`src/rtl/seq_alu.sv`:
```
// seq_alu: two-operand ALU between the register file and writeback.
// Picks A/B from a flattened register bus, runs one of eight ops and
// registers a 2*WIDTH result with {Z,N,C,V} flags behind a valid/ready
// handshake on both sides. The result is held while the consumer stalls.
// Optional: define SEQ_ALU_MUL_EN to build the shift-add multiplier (op 5)
// and its BUSY state; without it op 5 behaves like the reserved op 7.
module seq_alu #(
  parameter int WIDTH = 16,
  parameter int NREGS = 4,
  parameter int SEL_W = $clog2(NREGS)
) (
  input  logic                   clk,
  input  logic                   rst_n,
  input  logic [NREGS*WIDTH-1:0] r_file,
  input  logic [SEL_W-1:0]       sel_a,
  input  logic [SEL_W-1:0]       sel_b,
  input  logic [2:0]             op,
  input  logic                   sig,
  input  logic                   in_valid,
  output logic                   in_ready,
  output logic                   out_valid,
  input  logic                   out_ready,
  output logic [WIDTH-1:0]       out_lo,
  output logic [WIDTH-1:0]       out_hi,
  output logic [3:0]             flags
);

  localparam int MSB = WIDTH - 1;

  localparam logic [2:0] OP_ADD = 3'd0;
  localparam logic [2:0] OP_SUB = 3'd1;
  localparam logic [2:0] OP_AND = 3'd2;
  localparam logic [2:0] OP_OR  = 3'd3;
  localparam logic [2:0] OP_SLT = 3'd4;
  localparam logic [2:0] OP_XOR = 3'd6;

  typedef enum logic [1:0] {
    IDLE = 2'd0,
    HOLD = 2'd1
`ifdef SEQ_ALU_MUL_EN
    , BUSY = 2'd2
`endif
  } state_e;

  state_e           state_q, state_d;
  logic [WIDTH-1:0] lo_q, lo_d, hi_q, hi_d;
  logic [3:0]       flags_q, flags_d;

  // Unpacked view of the register bus so operand selects are simple indexes
  logic [WIDTH-1:0] regs [NREGS];
  for (genvar g = 0; g < NREGS; g++) begin : g_regs
    assign regs[g] = r_file[g*WIDTH +: WIDTH];
  end

  logic [WIDTH-1:0] a, b;
  assign a = regs[sel_a];
  assign b = regs[sel_b];

  logic accept;
  // in_ready looks at out_ready combinationally so a draining result can be
  // replaced by a new one on the same edge (full throughput).
  assign in_ready  = (state_q == IDLE) || ((state_q == HOLD) && out_ready);
  assign accept    = in_valid && in_ready;
  assign out_valid = (state_q == HOLD);
  assign out_lo    = lo_q;
  assign out_hi    = hi_q;
  assign flags     = flags_q;

  logic [WIDTH:0]   sum, dif;
  logic [WIDTH-1:0] res_lo;
  logic             res_c, res_v, res_rsv, lt;
  logic [3:0]       res_flags;

  // Single-cycle datapath: result and flags for everything except MUL
  always_comb begin
    sum     = {1'b0, a} + {1'b0, b};
    dif     = {1'b0, a} - {1'b0, b};
    lt      = sig ? ($signed(a) < $signed(b)) : (a < b);
    res_lo  = '0;
    res_c   = 1'b0;
    res_v   = 1'b0;
    res_rsv = 1'b0;
    case (op)
      OP_ADD: begin
        res_lo = sum[MSB:0];
        res_c  = sum[WIDTH];
        res_v  = (a[MSB] == b[MSB]) && (sum[MSB] != a[MSB]);
      end
      OP_SUB: begin
        res_lo = dif[MSB:0];
        res_c  = dif[WIDTH];
        res_v  = (a[MSB] != b[MSB]) && (dif[MSB] != a[MSB]);
      end
      OP_AND:  res_lo = a & b;
      OP_OR:   res_lo = a | b;
      OP_XOR:  res_lo = a ^ b;
      OP_SLT:  res_lo = WIDTH'(lt);
      default: res_rsv = 1'b1;
    endcase
    res_flags = res_rsv ? 4'b1000 : {res_lo == '0, res_lo[MSB], res_c, res_v};
  end

`ifdef SEQ_ALU_MUL_EN
  localparam logic [2:0] OP_MUL = 3'd5;
  localparam int         CNT_W  = $clog2(WIDTH + 1);

  logic [2*WIDTH-1:0] mcand_q, mcand_d, acc_q, acc_d, prod;
  logic [WIDTH-1:0]   mplier_q, mplier_d, a_mag, b_mag;
  logic [CNT_W-1:0]   cnt_q, cnt_d;
  logic               neg_q, neg_d;

  // Magnitudes are WIDTH-bit unsigned, so |MIN| = 2^(WIDTH-1) fits and
  // MIN*MIN comes out right without a special case.
  assign a_mag = (sig && a[MSB]) ? -a : a;
  assign b_mag = (sig && b[MSB]) ? -b : b;
  assign prod  = neg_q ? -acc_q : acc_q;
`endif

  // Next-state and output-register logic
  always_comb begin
    state_d = state_q;
    lo_d    = lo_q;
    hi_d    = hi_q;
    flags_d = flags_q;
`ifdef SEQ_ALU_MUL_EN
    mcand_d  = mcand_q;
    mplier_d = mplier_q;
    acc_d    = acc_q;
    cnt_d    = cnt_q;
    neg_d    = neg_q;
`endif
    case (state_q)
      IDLE, HOLD: begin
        if (accept) begin
`ifdef SEQ_ALU_MUL_EN
          if (op == OP_MUL) begin
            mcand_d  = {{WIDTH{1'b0}}, a_mag};
            mplier_d = b_mag;
            acc_d    = '0;
            cnt_d    = CNT_W'(WIDTH);
            neg_d    = sig && (a[MSB] ^ b[MSB]);
            state_d  = BUSY;
          end else
`endif
          begin
            lo_d    = res_lo;
            hi_d    = '0;
            flags_d = res_flags;
            state_d = HOLD;
          end
        end else if ((state_q == HOLD) && out_ready) begin
          state_d = IDLE;
        end
      end
`ifdef SEQ_ALU_MUL_EN
      BUSY: begin
        if (cnt_q != '0) begin
          acc_d    = acc_q + (mplier_q[0] ? mcand_q : '0);
          mcand_d  = mcand_q << 1;
          mplier_d = mplier_q >> 1;
          cnt_d    = cnt_q - CNT_W'(1);
        end else begin
          // Sign-fix edge: apply the recorded sign and present the product
          lo_d    = prod[MSB:0];
          hi_d    = prod[2*WIDTH-1:WIDTH];
          flags_d = {prod == '0, prod[2*WIDTH-1], 2'b00};
          state_d = HOLD;
        end
      end
`endif
      default: state_d = IDLE;
    endcase
  end

  // State and result registers; reset also discards any partial product
  always_ff @(posedge clk or negedge rst_n) begin
    if (!rst_n) begin
      state_q  <= IDLE;
      lo_q     <= '0;
      hi_q     <= '0;
      flags_q  <= '0;
`ifdef SEQ_ALU_MUL_EN
      mcand_q  <= '0;
      mplier_q <= '0;
      acc_q    <= '0;
      cnt_q    <= '0;
      neg_q    <= 1'b0;
`endif
    end else begin
      state_q  <= state_d;
      lo_q     <= lo_d;
      hi_q     <= hi_d;
      flags_q  <= flags_d;
`ifdef SEQ_ALU_MUL_EN
      mcand_q  <= mcand_d;
      mplier_q <= mplier_d;
      acc_q    <= acc_d;
      cnt_q    <= cnt_d;
      neg_q    <= neg_d;
`endif
    end
  end

endmodule
```
`config.mk`:
```
export PLATFORM = ihp-sg13g2
export DESIGN_NAME = seq_alu
export DESIGN_NICKNAME = d
export VERILOG_FILES = /design/src/rtl/seq_alu.sv
export SDC_FILE = /design/constraint.sdc
export NUM_CORES = 1
export LEC_CHECK = 0
export ABC_CLOCK_PERIOD_IN_PS = 2800
export BUFFER_PORTS_ARGS = -buffer_cell sg13g2_buf_2
export CORE_ASPECT_RATIO = 0.5
export CORE_MARGIN = 20
export CORE_UTILIZATION = 45
export DETAILED_ROUTE_END_ITERATION = 7
export PLACE_DENSITY = 0.7
export SKIP_LAST_GASP = 1
export SLEW_MARGIN = 10
export SYNTH_ARGS = -nofsm -noshare
export SYNTH_HDL_FRONTEND = slang
export SYNTH_SLANG_ARGS = --single-unit
```
`constraint.sdc`:
```
create_clock -name clk -period 2.8 [get_ports clk]
set_input_delay 0.28 -clock clk [delete_from_list [all_inputs] [get_ports clk]]
set_output_delay 0.28 -clock clk [all_outputs]
set_load 0.005 [all_outputs]
```
==> Word-level counts from Yosys, hierarchy flattened <==
Index checks and enable logic that the tools add are counted.
{ "totals": {"regBits": 22, "output_inout_bits": 38, "word_cells": 50} }
{ "op_classes": {"n_lt_le_gt_ge": 4, "n_eq_ne": 11, "n_bitwise": 5, "n_addsub": 2, "n_reduce_logical": 11, "muxes": 14} }
{ "op_table": {"columns": ["cell", "n"], "rows": [
  ["16-bit one-hot mux with 6 select lines", 1],
  ["16-bit binary-select mux with 2-bit select", 2],
  ["16-bit two-way mux", 4],
  ["16-bit less-than comparator", 2],
  ["16-bit by 16-bit adder with 17-bit output", 1],
  ["16-bit by 16-bit subtractor with 17-bit output", 1],
  ["16-bit AND", 1],
  ["16-bit logical NOT", 1],
  ["16-bit OR", 1],
  ["16-bit bitwise XOR", 1],
  ["3-bit by 2-bit equality test with 1-bit output, second input constant", 2],
  ["3-bit equality test, second input constant", 2],
  ["3-bit greater-or-equal comparator, second input constant", 2],
  ["2-bit two-way mux", 3],
  ["2-bit inverter with 3-bit output", 2],
  ["6-bit OR reduction", 1],
  ["1-bit logical AND", 4],
  ["4-bit two-way mux", 1],
  ["1-bit one-hot mux with 2 select lines", 2],
  ["3-bit by 1-bit equality test with 1-bit output, second input constant", 1],
  ["3-bit logical NOT", 1],
  ["1-bit != test", 3],
  ["3-bit != test, second input constant", 1],
  ["2-bit by 1-bit equality test with 1-bit output, second input constant", 1],
  ["other kinds (6)", 6]
]} }

==> Depth between registers and ports, before layout <==
Gate-level depths: netlist of the first run.
{ "logic_depth": {"word_depth": 9, "ltp_mapped": 16, "mapped_depth_nobuf": 11} }

==> Worst setup path before layout of the first run <==
No wires, ideal clock.
{ "synth_timing": {"kind": "input to register", "start": "in sel_a[0]", "end": "reg flags_q[3] (netlist: flags[3])", "path_buffers": 4, "setup_ns": 0.129, "slack_ns": 0.525, "required_ns": 2.671, "stages": 15, "t_arrival_ns": 2.146, "path_cell_list": "buf_16 mux4_1 buf_8 nand2b_2 a221oi_1 or3_1 and4_1 buf_4 or2_1 buf_2 mux2_1 nor4_2 and4_1 nand4_1 o21ai_1"} }
{ "synth_between": {"elab_chain_cells": 9, "word_cells_on_any_way": 15, "classes_between": "add/sub: 2; order compare: 2; mux: 6; bitwise: 4; reduce/logical: 1"} }
{ "synth_lines": {"columns": ["item", "line_no", "text"], "rows": [
  ["from (decl)", "15", "input logic [SEL_W-1:0] sel_a,"],
  ["2-bit inverter with 3-bit output (implied by the code) *", "56", "assign a = regs[sel_a];"],
  ["16-bit binary-select mux with 2-bit select *", "56", null],
  ["16-bit two-way mux (implied by the code) * (2 in a row)", "56", null],
  ["16-bit less-than comparator", "78", "lt = sig ? ($signed(a) < $signed(b)) : (a < b);"],
  ["1-bit two-way mux", "78", null],
  ["16-bit one-hot mux with 6 select lines *", "83", "case (op)"],
  ["16-bit logical NOT *", "100", "res_flags = res_rsv ? 4'b1000 : {res_lo == '0, res_lo[MSB], res_c, res_v};"],
  ["4-bit two-way mux *", "100", null],
  ["to (signal assigned)", "193", "flags_q <= flags_d;"],
  ["to (decl)", "47", "logic [3:0] flags_q, flags_d;"]
]} }
Mark *: on every way between the ends. The rest lies on a longest branch, timed or not. The select of a mux whose other input is x is not followed.
A chain may end at the register's enable or synchronous reset.

==> Worst setup path in the final report of the first run <==
{ "layout_timing": {"start": "in sel_b[0]", "end": "reg flags_q[3] (netlist: flags[3])"} }
{ "layout_between": {"elab_chain_cells": 9, "word_cells_on_any_way": 15, "classes_between": "add/sub: 2; order compare: 2; mux: 6; bitwise: 4; reduce/logical: 1"} }
{ "layout_lines": {"columns": ["item", "line_no", "text"], "rows": [
  ["from (decl)", "16", "input logic [SEL_W-1:0] sel_b,"],
  ["2-bit inverter with 3-bit output (implied by the code) *", "57", "assign b = regs[sel_b];"],
  ["16-bit binary-select mux with 2-bit select *", "57", null],
  ["16-bit two-way mux (implied by the code) * (2 in a row)", "57", null],
  ["16-bit less-than comparator", "78", null],
  ["1-bit two-way mux", "78", null],
  ["16-bit one-hot mux with 6 select lines *", "83", null],
  ["16-bit logical NOT *", "100", null],
  ["4-bit two-way mux *", "100", null]
]} }
Marks and branches as above.

==> impl_metrics.py, run 1 <==
metrics = {
    "worst_setup_path": {
        "timing.critical_path.to": "flags[3]",
        "largest_incremental_delay_on_the_critical_path_ps": 340,
        "critPathKind": "input port to register",
        "path_cells": "buf_2, buf_8, buf_1, mux4_1, nand2b_1, and2_1, a21o_1, and2_1, a221oi_1, a21o_1, nand3_1, nor4_1, nand4_1, o21ai_1",
        "crit-reg2reg-launch": "state_q[0]",
        "cp-end-kind": "register",
        "critical_path_required_ps": 2810,
        "critical-path-slowest-cell": "sg13g2_mux4_1",
        "startpoint_type": "input port",
        "ff2ff_path_depth": 7,
        "setup.worst_path.start": "sel_b[0]",
        "cp.arrival_ps": 2580,
        "worst_r2r_endpoint": "flags[3]",
        "crit_path_max_fanout": 8,
        "rrSetupSlack_ps": 1440,
    },
    "route": {
        "detail_route.wl_per_cell_um": 29.1,
        "drc_errors": 0,
        "dr.pass1.iters": 4,
        "postRouteAntennaNets": 0,
        "route.vias.total": 5122,
        "wirelength_um": 22200,
        "vias_per_cell": 6.71,
        "drt-initial-drc-count": 338,
    },
    "power_and_ir_drop": {
        "power_frac_seq": 0.315,
        "p_leak_nw": 553,
        "power_density_nw_per_um2": 170,
        "cellInternalPower_mw": 0.949,
        "power_frac_clock": 0.133,
        "switching_power_mw": 0.569,
        "switching_share": 0.375,
        "power.ir.vdd_worst_mv": 4.52,
        "power.share.combinational": 0.552,
    },
    "final_layout": {
        "final_core_utilization": 0.518,
        "syn_to_final_growth_pct": 9.18,
        "fin_nets": 841,
        "final_layout_size_suffix_gt1_frac": 0.155,
        "multi_input_area_um2": 6210,
        "antennaDiodeCount": 0,
        "n_fill_cell": 1082,
        "layout.area.seq_um2": 980,
    },
    "sta": {
        "timing.final.max_slew_violations": 0,
        "finalClockSkew_ps": 0.471,
        "setup_viol": 0,
        "hold_violations_final": 0,
        "fmax_mhz": 389,
        "drv_fanout": 0,
        "timing.slew.headroom": 0.815,
        "grt_setup_unrepaired": "false",
        "worst_slew_pin_slew_ps": 464,
        "finalCriticalPeriod_ps": 2570,
        "final_min_period_over_clock_period": 0.919,
        "setup_tns_ps": 0,
    },
    "floorplan": {
        "fp.dieW_um": 231,
        "top_level_ports": 114,
        "design.core.area_um2": 17200,
        "initial_core_util": 0.475,
        "die-area_um2": 31200,
        "row_count": 24,
        "n_tap_cell": 0,
        "fp.dieH_um": 135,
    },
    "clocking": {
        "cts_root_buf": "sg13g2_buf_8",
        "path_clk_slew_ps": 30,
        "h-tree-depth": 2,
        "cts_buffer_depth": 2,
        "cts-hold-fix-buffers": 0,
        "clock_sinks": 20,
        "tritoncts": "built",
        "cts-buffers-inserted": 5,
        "postCtsSetupBuffers": 0,
        "worstSkewPairLatency_ps": 140,
        "cts_repair_resize_count": 0,
    },
    "hold_path": {
        "min_path_type": "register to register",
    },
    "synth": {
        "synth_ff_type": "sg13g2_dfrbpq_1",
        "ys_ff_latch": 20,
        "synthTopCellsByArea": "sg13g2_mux4_1, sg13g2_dfrbpq_1, sg13g2_o21ai_1",
        "synthesis.area_um2": 8180,
        "synth_area_leader_cell": "sg13g2_mux4_1",
        "yosys.area.top_type_share": 0.154,
        "ys_top_cells_by_count": "sg13g2_o21ai_1, sg13g2_nand2_1, sg13g2_nor2_1",
        "synth_cells": 657,
        "synth_most_common_cell": "sg13g2_o21ai_1",
        "avgSynthCellArea_um2": 12.5,
        "ys.warnings.count": 1,
        "count_of_cell_types_in_the_netlist": 41,
        "seq_area_frac_synth": 0.120,
    },
    "grt": {
        "grt_pass1_vias": 5170,
        "grt_use_total": 0.0921,
        "wire_length_of_the_first_global_routing_pass_um": 34000,
        "grt-ovfl-total": 0,
        "grt_antenna_before_repair": 0,
        "grt_max_degree": 9,
    },
    "run": {
        "maxCapViolCount": 0,
    },
    "placement": {
        "detailedPlacementHpwl_um": 19300,
        "numPortBuffers": 97,
        "gp_congestion": 0.549,
    },
    "run_status": {
        "run_status": "completed",
    },
}
## cell usage in the layout (no fill, tap or decap), drive strengths merged
| cell | n |
|---|---|
| nor4 | 11 |
| mux2 | 12 |
| xor2 | 4 |
| tielo | 16 |
| dfrbpq | 20 |
| nand3b | 4 |
| and3 | 9 |
| a21o | 19 |
| mux4 | 33 |
| a221oi | 16 |
| a21oi | 45 |
| xnor2 | 12 |
| nor2b | 17 |
| o21ai | 74 |
| a22oi | 18 |
| inv | 30 |
| and2 | 25 |
| and4 | 7 |
| nand2b | 26 |
| nand2 | 65 |
| or3 | 8 |
| or4 | 2 |
| nor3 | 29 |
| nor2 | 51 |
| nand3 | 22 |
| buf | 161 |
| or2 | 15 |
| nand4 | 12 |
## sequential cells by signal, summed over array words and instances, names as in the netlist
name and count:
out_lo 16, flags 3, state_q 1
## worst max-delay path, delay by kind of cell
| family | cells | cell delay [ps] |
|---|---|---|
| AO/OA/AOI/OAI | 4 | 650 |
| buffers and inverters | 3 | 520 |
| multiplexers | 1 | 340 |
| AND/OR/NAND/NOR | 6 | 790 |
## routing by layer
layer   vias up  track usage  routed length (µm)
Metal2     2398        0.195                9860
Metal4        2      0.00147                 557
Metal3      125        0.173               11700
Metal1     2597            -                   -
Metal5        -     0.000982                  64
## power by group through the flow
stage | clock network, mW | logic (mW) | registers [mW]
global route | 0.213 | 0.915 | 0.484
global placement | 0 | 0.812 | 0.480
floorplan | 0 | 0.613 | 0.479
detailed placement | 0 | 0.822 | 0.482
finish | 0.201 | 0.839 | 0.479
CTS | 0.205 | 0.824 | 0.480
## cells by family after synthesis
kind of cell	Yosys count	share of synthesized area
multiplexers	45	0.180
buffers and inverters	100	0.120
AND/OR/NAND/NOR	303	0.336
AO/OA/AOI/OAI	172	0.214
other	1	0.000887
flip-flops	20	0.120
XOR/XNOR	16	0.0284
## metrics by stage
| stage | setup slack (ps) | hold WS, ps | area (µm²) | power, mW | std cells |
|---|---|---|---|---|---|
| after global routing | 61.3 | 304 | 8930 | 1.61 | 763 |
| after global placement | 155 | 272 | 8820 | 1.29 | 758 |
| final | 226 | 282 | 8930 | 1.52 | 763 |
| after floorplan | 525 | 270 | 8290 | 1.09 | 672 |
| after CTS | 237 | 283 | 8930 | 1.51 | 763 |
| after detailed placement | 93.0 | 275 | 8820 | 1.30 | 758 |
## how the worst min path moves through the flow
stage,startpoint,end,cells after the start
floorplan,flags[0],flags[0],2
global placement,flags[0],flags[0],2
detailed placement,out_lo[5],out_lo[5],2
CTS,out_lo[5],out_lo[5],2
global route,out_lo[5],out_lo[5],2
finish,out_lo[5],out_lo[5],2
## final cells by class
cell class | instances | area share
multi-input combinational | 536 | 0.695
timing repair buffer | 156 | 0.150
sequential | 20 | 0.110
inverter | 30 | 0.0185
clock buffer | 5 | 0.0132
tie | 16 | 0.0130
Note: power is estimated with default switching activity, not from simulation.
==> run 2: changes to the inputs <==
Settings changed: ABC_AREA set to 1, PLACE_DENSITY 0.7 to 0.72.
==> run 2 against run 1 <==
  * Clock skew increased by 0.95 ps
  * Critical path depth increased by 22
  * Register-to-register slack got worse by 590 ps
  * Die area decreased by 14%
  * Setup slack got worse by 53 ps
  * Largest cell class unchanged
  * Non-clock buffer count increased by 20
  * Synthesized cell count decreased by 4.0%
  * Global-route usage decreased by 1.5 points
  * Clock power about the same
  * Utilization increased by 2.9 points
  * Maximum frequency decreased by 2.0%
  * Sequential power about the same
==> impl_metrics.py, run 2 <==
metrics = {
    "synth": {
        "synthTopCellsByArea": "sg13g2_dfrbpq_1, sg13g2_nand2_1, sg13g2_a21oi_1",
        "ys_top_cells_by_count": "sg13g2_nand2_1, sg13g2_a21oi_1, sg13g2_inv_1",
        "seq_area_frac_synth": 0.147,
        "ys.warnings.count": 1,
        "avgSynthCellArea_um2": 10.6,
        "synth_most_common_cell": "sg13g2_nand2_1",
        "synth_area_leader_cell": "sg13g2_dfrbpq_1",
        "count_of_cell_types_in_the_netlist": 34,
        "ys_ff_latch": 20,
        "synthesis.area_um2": 6670,
        "yosys.area.top_type_share": 0.147,
        "synth_cells": 631,
        "synth_ff_type": "sg13g2_dfrbpq_1",
    },
    "route": {
        "vias_per_cell": 5.54,
        "drc_errors": 0,
        "wirelength_um": 15800,
        "drt-initial-drc-count": 148,
        "route.vias.total": 4348,
        "dr.pass1.iters": 4,
        "detail_route.wl_per_cell_um": 20.1,
        "postRouteAntennaNets": 0,
    },
    "sta": {
        "grt_setup_unrepaired": "true",
        "worst_slew_pin_slew_ps": 648,
        "final_min_period_over_clock_period": 0.938,
        "hold_violations_final": 0,
        "setup_tns_ps": 0,
        "drv_fanout": 0,
        "timing.slew.headroom": 0.742,
        "fmax_mhz": 381,
        "finalClockSkew_ps": 1.42,
        "setup_viol": 0,
        "timing.final.max_slew_violations": 0,
        "finalWorstSetupSlack_ps": 173,
        "finalCriticalPeriod_ps": 2630,
    },
    "worst_setup_path": {
        "cp_top_family": "simple AND/OR/NAND/NOR gates",
        "setup.worst_path.start": "sel_a[0]",
        "critical_path_required_ps": 2820,
        "critPathKind": "input port to register",
        "crit-reg2reg-launch": "state_q[0]",
        "startpoint_type": "input port",
        "cp.arrival_ps": 2650,
        "cp-end-kind": "register",
        "crit_path_max_fanout": 6,
        "largest_incremental_delay_on_the_critical_path_ps": 150,
        "worst_path_most_repeated_cell": "sg13g2_nand2_2",
        "critical-path-slowest-cell": "sg13g2_o21ai_1",
        "timing.critical_path.buf_inv": 7,
    },
    "power_and_ir_drop": {
        "p_leak_nw": 436,
        "power_density_nw_per_um2": 160,
        "power_mw": 1.25,
        "power.ir.vdd_worst_mv": 1.83,
    },
    "floorplan": {
        "n_tap_cell": 0,
        "top_level_ports": 114,
        "initial_core_util": 0.467,
        "fp.dieH_um": 126,
        "row_count": 22,
        "design.core.area_um2": 14300,
        "die-area_um2": 26800,
        "fp.dieW_um": 212,
    },
    "clocking": {
        "worstSkewPairLatency_ps": 140,
        "cts_buffer_depth": 2,
        "tritoncts": "built",
        "cts_root_buf": "sg13g2_buf_8",
        "clock_sinks": 20,
        "h-tree-depth": 2,
        "path_clk_slew_ps": 20,
        "cts-buffers-inserted": 5,
    },
    "run_status": {
        "run_status": "completed",
    },
    "final_layout": {
        "layout_commonest_cell": "sg13g2_buf_2",
        "layout.cells.most_common_list": "sg13g2_buf_2, sg13g2_nand2_1, sg13g2_a21oi_1, sg13g2_buf_1, sg13g2_inv_1",
        "largest_reg_flops": 16,
        "syn_to_final_growth_pct": 17.2,
        "final_layout_size_suffix_gt1_frac": 0.269,
        "antennaDiodeCount": 0,
        "fin_nets": 863,
        "n_fill_cell": 907,
    },
    "grt": {
        "grt_pass1_vias": 4341,
        "wire_length_of_the_first_global_routing_pass_um": 25400,
        "grt-ovfl-total": 0,
        "grt_use_total": 0.0772,
        "grt_antenna_before_repair": 0,
        "grt_max_degree": 9,
    },
    "placement": {
        "place_worst_setup_slack_ps": -114,
        "numPortBuffers": 97,
        "detailedPlacementHpwl_um": 13400,
        "gp_congestion": 0.528,
    },
    "hold_path": {
        "worst_hold_startpoint": "flags[3]",
        "min_path_type": "register to register",
    },
    "run": {
        "maxCapViolCount": 0,
    },
}
run 2: cell count changes after synthesis, moves of 23 or more:
cell / change
sg13g2_nand2_2: +47
sg13g2_inv_1: +37
sg13g2_nand2_1: +37
sg13g2_mux4_1: -33
sg13g2_and2_1: -23
sg13g2_nor3_1: -23
run 2: routing by layer:
metal / part of all wire / wire (µm) / up-vias / global-route usage
Metal1: - / - / 2352 / -
Metal2: 0.55 / 8770 / 1889 / 0.199
Metal3: 0.42 / 6620 / 107 / 0.120
Metal4: 0.026 / 416 / 0 / 0.000170
Metal5: 0 / 0 / - / 0
run 2: path summary, 6_finish.rpt:
check	slack [ps]	depth (start not counted)	endpoint
setup / recovery	170	36	flags[3]
hold / removal	300	2	flags[3]
setup reg to reg	850	18	flags[3]
hold reg to reg	300	2	flags[3]
max in group asynchronous	1890	3	out_lo[4]
min in group asynchronous	380	1	flags[3]
run 2: cell families (layout without fill, tap and decap cells):
| kind of cell | after synthesis | after routing | synth area share |
|---|---|---|---|
| simple gates | 321 | 321 | 0.420 |
| mux | 9 | 9 | 0.0247 |
| buf+inv | 118 | 257 | 0.168 |
| other cells | 1 | 16 | 0.00109 |
| xor+xnor | 2 | 2 | 0.00435 |
| flops | 20 | 20 | 0.147 |
| compound gates | 160 | 160 | 0.235 |
run 2: what timing repair did:
| item | in CTS | in global routing |
|---|---|---|
| setup endpoints to repair | 0 | 7 |
| gates resized for setup | 0 | 26 |
| hold buffers | 0 | 0 |
| setup buffers | 0 | 17 |
run 2: final cells by class:
| class | count | area [µm²] | share of cell area |
|---|---|---|---|
| inverters | 76 | 466 | 0.0596 |
| flip-flops and latches | 20 | 980 | 0.125 |
| tie cells | 16 | 116 | 0.0148 |
| multi-input cells | 492 | 4620 | 0.591 |
| repair buffers | 176 | 1520 | 0.194 |
| clock buffers | 5 | 118 | 0.0151 |
run 2: report_power, final:
part,internal [mW],switching [mW]
clock,0.131,0.0698
sequential,0.459,0.0176
combinational,0.253,0.321
total,0.843,0.409
run 2: worst min-delay path: stages, from the launching register on:
cell	delay [ps]
sg13g2_dfrbpq_1	170
sg13g2_nand2_1	40
sg13g2_nand2_1	40
run 2: per-stage QoR:
step	util	cells	hold WS (ps)	cell area, µm²
6_report	0.547	785	295	7820
5_1_grt	0.547	785	313	7820
4_1_cts	0.533	768	296	7610
3_5_place_dp	0.524	763	288	7490
3_3_place_gp	0.524	763	282	7490
2_1_floorplan	-	646	273	6780
==> run 3: changes to the inputs <==
Settings changed: SETUP_SLACK_MARGIN set to 0.3.
==> run 3 against run 2 <==
  * Global-route usage grew 0.32 points
  * Via count grew 3.3%
  * Hold slack gained 4.0 ps
  * Utilization grew 3.3 points
  * Register-to-register slack is essentially flat
  * Critical path type unchanged
  * Highest routed layer unchanged
==> impl_metrics.py, run 3 (synthesis results as in run 2) <==
metrics = {
    "run_status": {
        "run_status": "completed",
    },
    "sta": {
        "fmax_mhz": 388,
        "setup_viol": 0,
        "timing.slew.headroom": 0.738,
        "drv_fanout": 0,
        "finalCriticalPeriod_ps": 2580,
        "hold_violations_final": 0,
        "grt_setup_unrepaired": "true",
        "final_min_period_over_clock_period": 0.921,
        "worst_slew_pin_slew_ps": 657,
        "timing.final.max_slew_violations": 0,
        "worst_hold_margin_ps": 299,
        "finalClockSkew_ps": 0.954,
    },
    "hold_path": {
        "min_path_type": "register to register",
        "worst_hold_startpoint": "flags[3]",
    },
    "final_layout": {
        "layout.area.seq_um2": 980,
        "final_layout_size_suffix_gt1_frac": 0.274,
        "largest_reg_flops": 16,
        "multi_input_area_um2": 4660,
        "antennaDiodeCount": 0,
        "syn_to_final_growth_pct": 24.2,
        "fin_nets": 902,
        "layout.cells.most_common_list": "sg13g2_buf_2, sg13g2_buf_1, sg13g2_nand2_1",
        "layout_commonest_cell": "sg13g2_buf_2",
        "n_fill_cell": 887,
        "final_cells": 824,
    },
    "route": {
        "metal3RoutedLength_um": 6730,
        "detailroute.wirelength.metal4_um": 422,
        "max_layer_used": "Metal4",
        "detail_route.wl_per_cell_um": 19.8,
        "vias_per_cell": 5.45,
        "route.vias.total": 4493,
        "drt-initial-drc-count": 176,
        "drt-metal2-wl_um": 9180,
        "dr.pass1.iters": 4,
        "postRouteAntennaNets": 0,
        "drc_errors": 0,
        "wirelength_um": 16300,
    },
    "power_and_ir_drop": {
        "power.ir.vdd_worst_mv": 2.25,
        "power.share.combinational": 0.478,
        "switching_power_mw": 0.425,
        "p_leak_nw": 414,
        "cellInternalPower_mw": 0.876,
        "switching_share": 0.327,
        "power_frac_clock": 0.155,
        "power_frac_seq": 0.367,
        "power_density_nw_per_um2": 157,
    },
    "floorplan": {
        "fp.dieW_um": 212,
        "initial_core_util": 0.467,
        "design.core.area_um2": 14300,
        "row_count": 22,
        "die-area_um2": 26800,
        "top_level_ports": 114,
        "n_tap_cell": 0,
        "fp.dieH_um": 126,
    },
    "placement": {
        "gp_congestion": 0.528,
        "place_inst": 763,
        "numPortBuffers": 97,
        "detailedPlacementHpwl_um": 13400,
    },
    "worst_setup_path": {
        "worst_path_most_repeated_cell": "sg13g2_nand3_1",
        "startpoint_type": "input port",
        "largest_incremental_delay_on_the_critical_path_ps": 130,
        "crit-reg2reg-launch": "state_q[0]",
        "critical-path-slowest-cell": "sg13g2_a221oi_1",
        "setup.worst_path.start": "sel_a[0]",
        "critical_path_required_ps": 2820,
        "crit_path_max_fanout": 6,
        "cp.arrival_ps": 2600,
        "critPathKind": "input port to register",
        "rrSetupSlack_ps": 840,
        "cp-end-kind": "register",
    },
    "grt": {
        "grt_max_degree": 9,
        "wire_length_of_the_first_global_routing_pass_um": 26500,
        "grt_antenna_before_repair": 0,
        "grt_use_total": 0.0804,
        "grt-ovfl-total": 0,
        "grt_pass1_vias": 4500,
    },
    "clocking": {
        "cts_root_buf": "sg13g2_buf_8",
        "cts-buffers-inserted": 5,
        "path_clk_slew_ps": 30,
        "h-tree-depth": 2,
        "worstSkewPairLatency_ps": 140,
        "tritoncts": "built",
        "clock_sinks": 20,
        "cts_buffer_depth": 2,
        "cts-hold-fix-buffers": 0,
    },
    "run": {
        "maxCapViolCount": 0,
    },
}
-- run 3: layer usage --
metal	GRT usage	vias up
Metal1	-	2433
Metal2	0.212	1953
Metal3	0.121	107
Metal4	0.000170	0
Metal5	0	-
-- run 3: worst paths after layout --
check                             to  cells past startpoint
setup / recovery            flags[3]                     34
hold / removal              flags[3]                      2
setup reg to reg            flags[3]                     18
hold reg to reg             flags[3]                      2
max in group asynchronous  out_lo[4]                      3
min in group asynchronous   flags[3]                      1
-- run 3: through the flow --
step | util | instance area (µm²) | worst slack (ps) | power [mW] | setup TNS (ps)
after floorplan | - | 6780 | 315 | 0.864 | 0
after global placement | 0.524 | 7490 | -59.6 | 1.01 | -59.6
after detailed placement | 0.524 | 7490 | -114 | 1.02 | -254
after CTS | 0.561 | 8020 | 272 | 1.27 | 0
after global routing | 0.580 | 8290 | 32.0 | 1.39 | 0
final | 0.580 | 8290 | 221 | 1.30 | 0
-- run 3: critical path, delay by kind of cell --
| family | cells | cell delay [ps] |
|---|---|---|
| simple gates | 22 | 1530 |
| buf+inv | 9 | 450 |
| compound gates | 3 | 330 |
-- run 3: area by class of cell --
class,instances,area share
inverter,76,0.0567
sequential,20,0.118
multi-input combinational,492,0.562
clock buffer,5,0.0142
timing repair buffer,215,0.235
tie,16,0.0140
-- run 3: power by group through the flow --
stage          combinational [mW]  clock [mW]  sequential, mW
3_5_place_dp                0.541           0           0.480
6_report                    0.622       0.202           0.477
5_1_grt                     0.688       0.217           0.481
4_1_cts                     0.586       0.206           0.477
2_1_floorplan               0.386           0           0.478
3_3_place_gp                0.528           0           0.479
-- run 3: what timing repair did --
item | CTS | global route
gates resized for setup | 26 | 25
setup endpoints to repair | 7 | 9
pin swaps | 17 | 24
setup buffers | 37 | 19
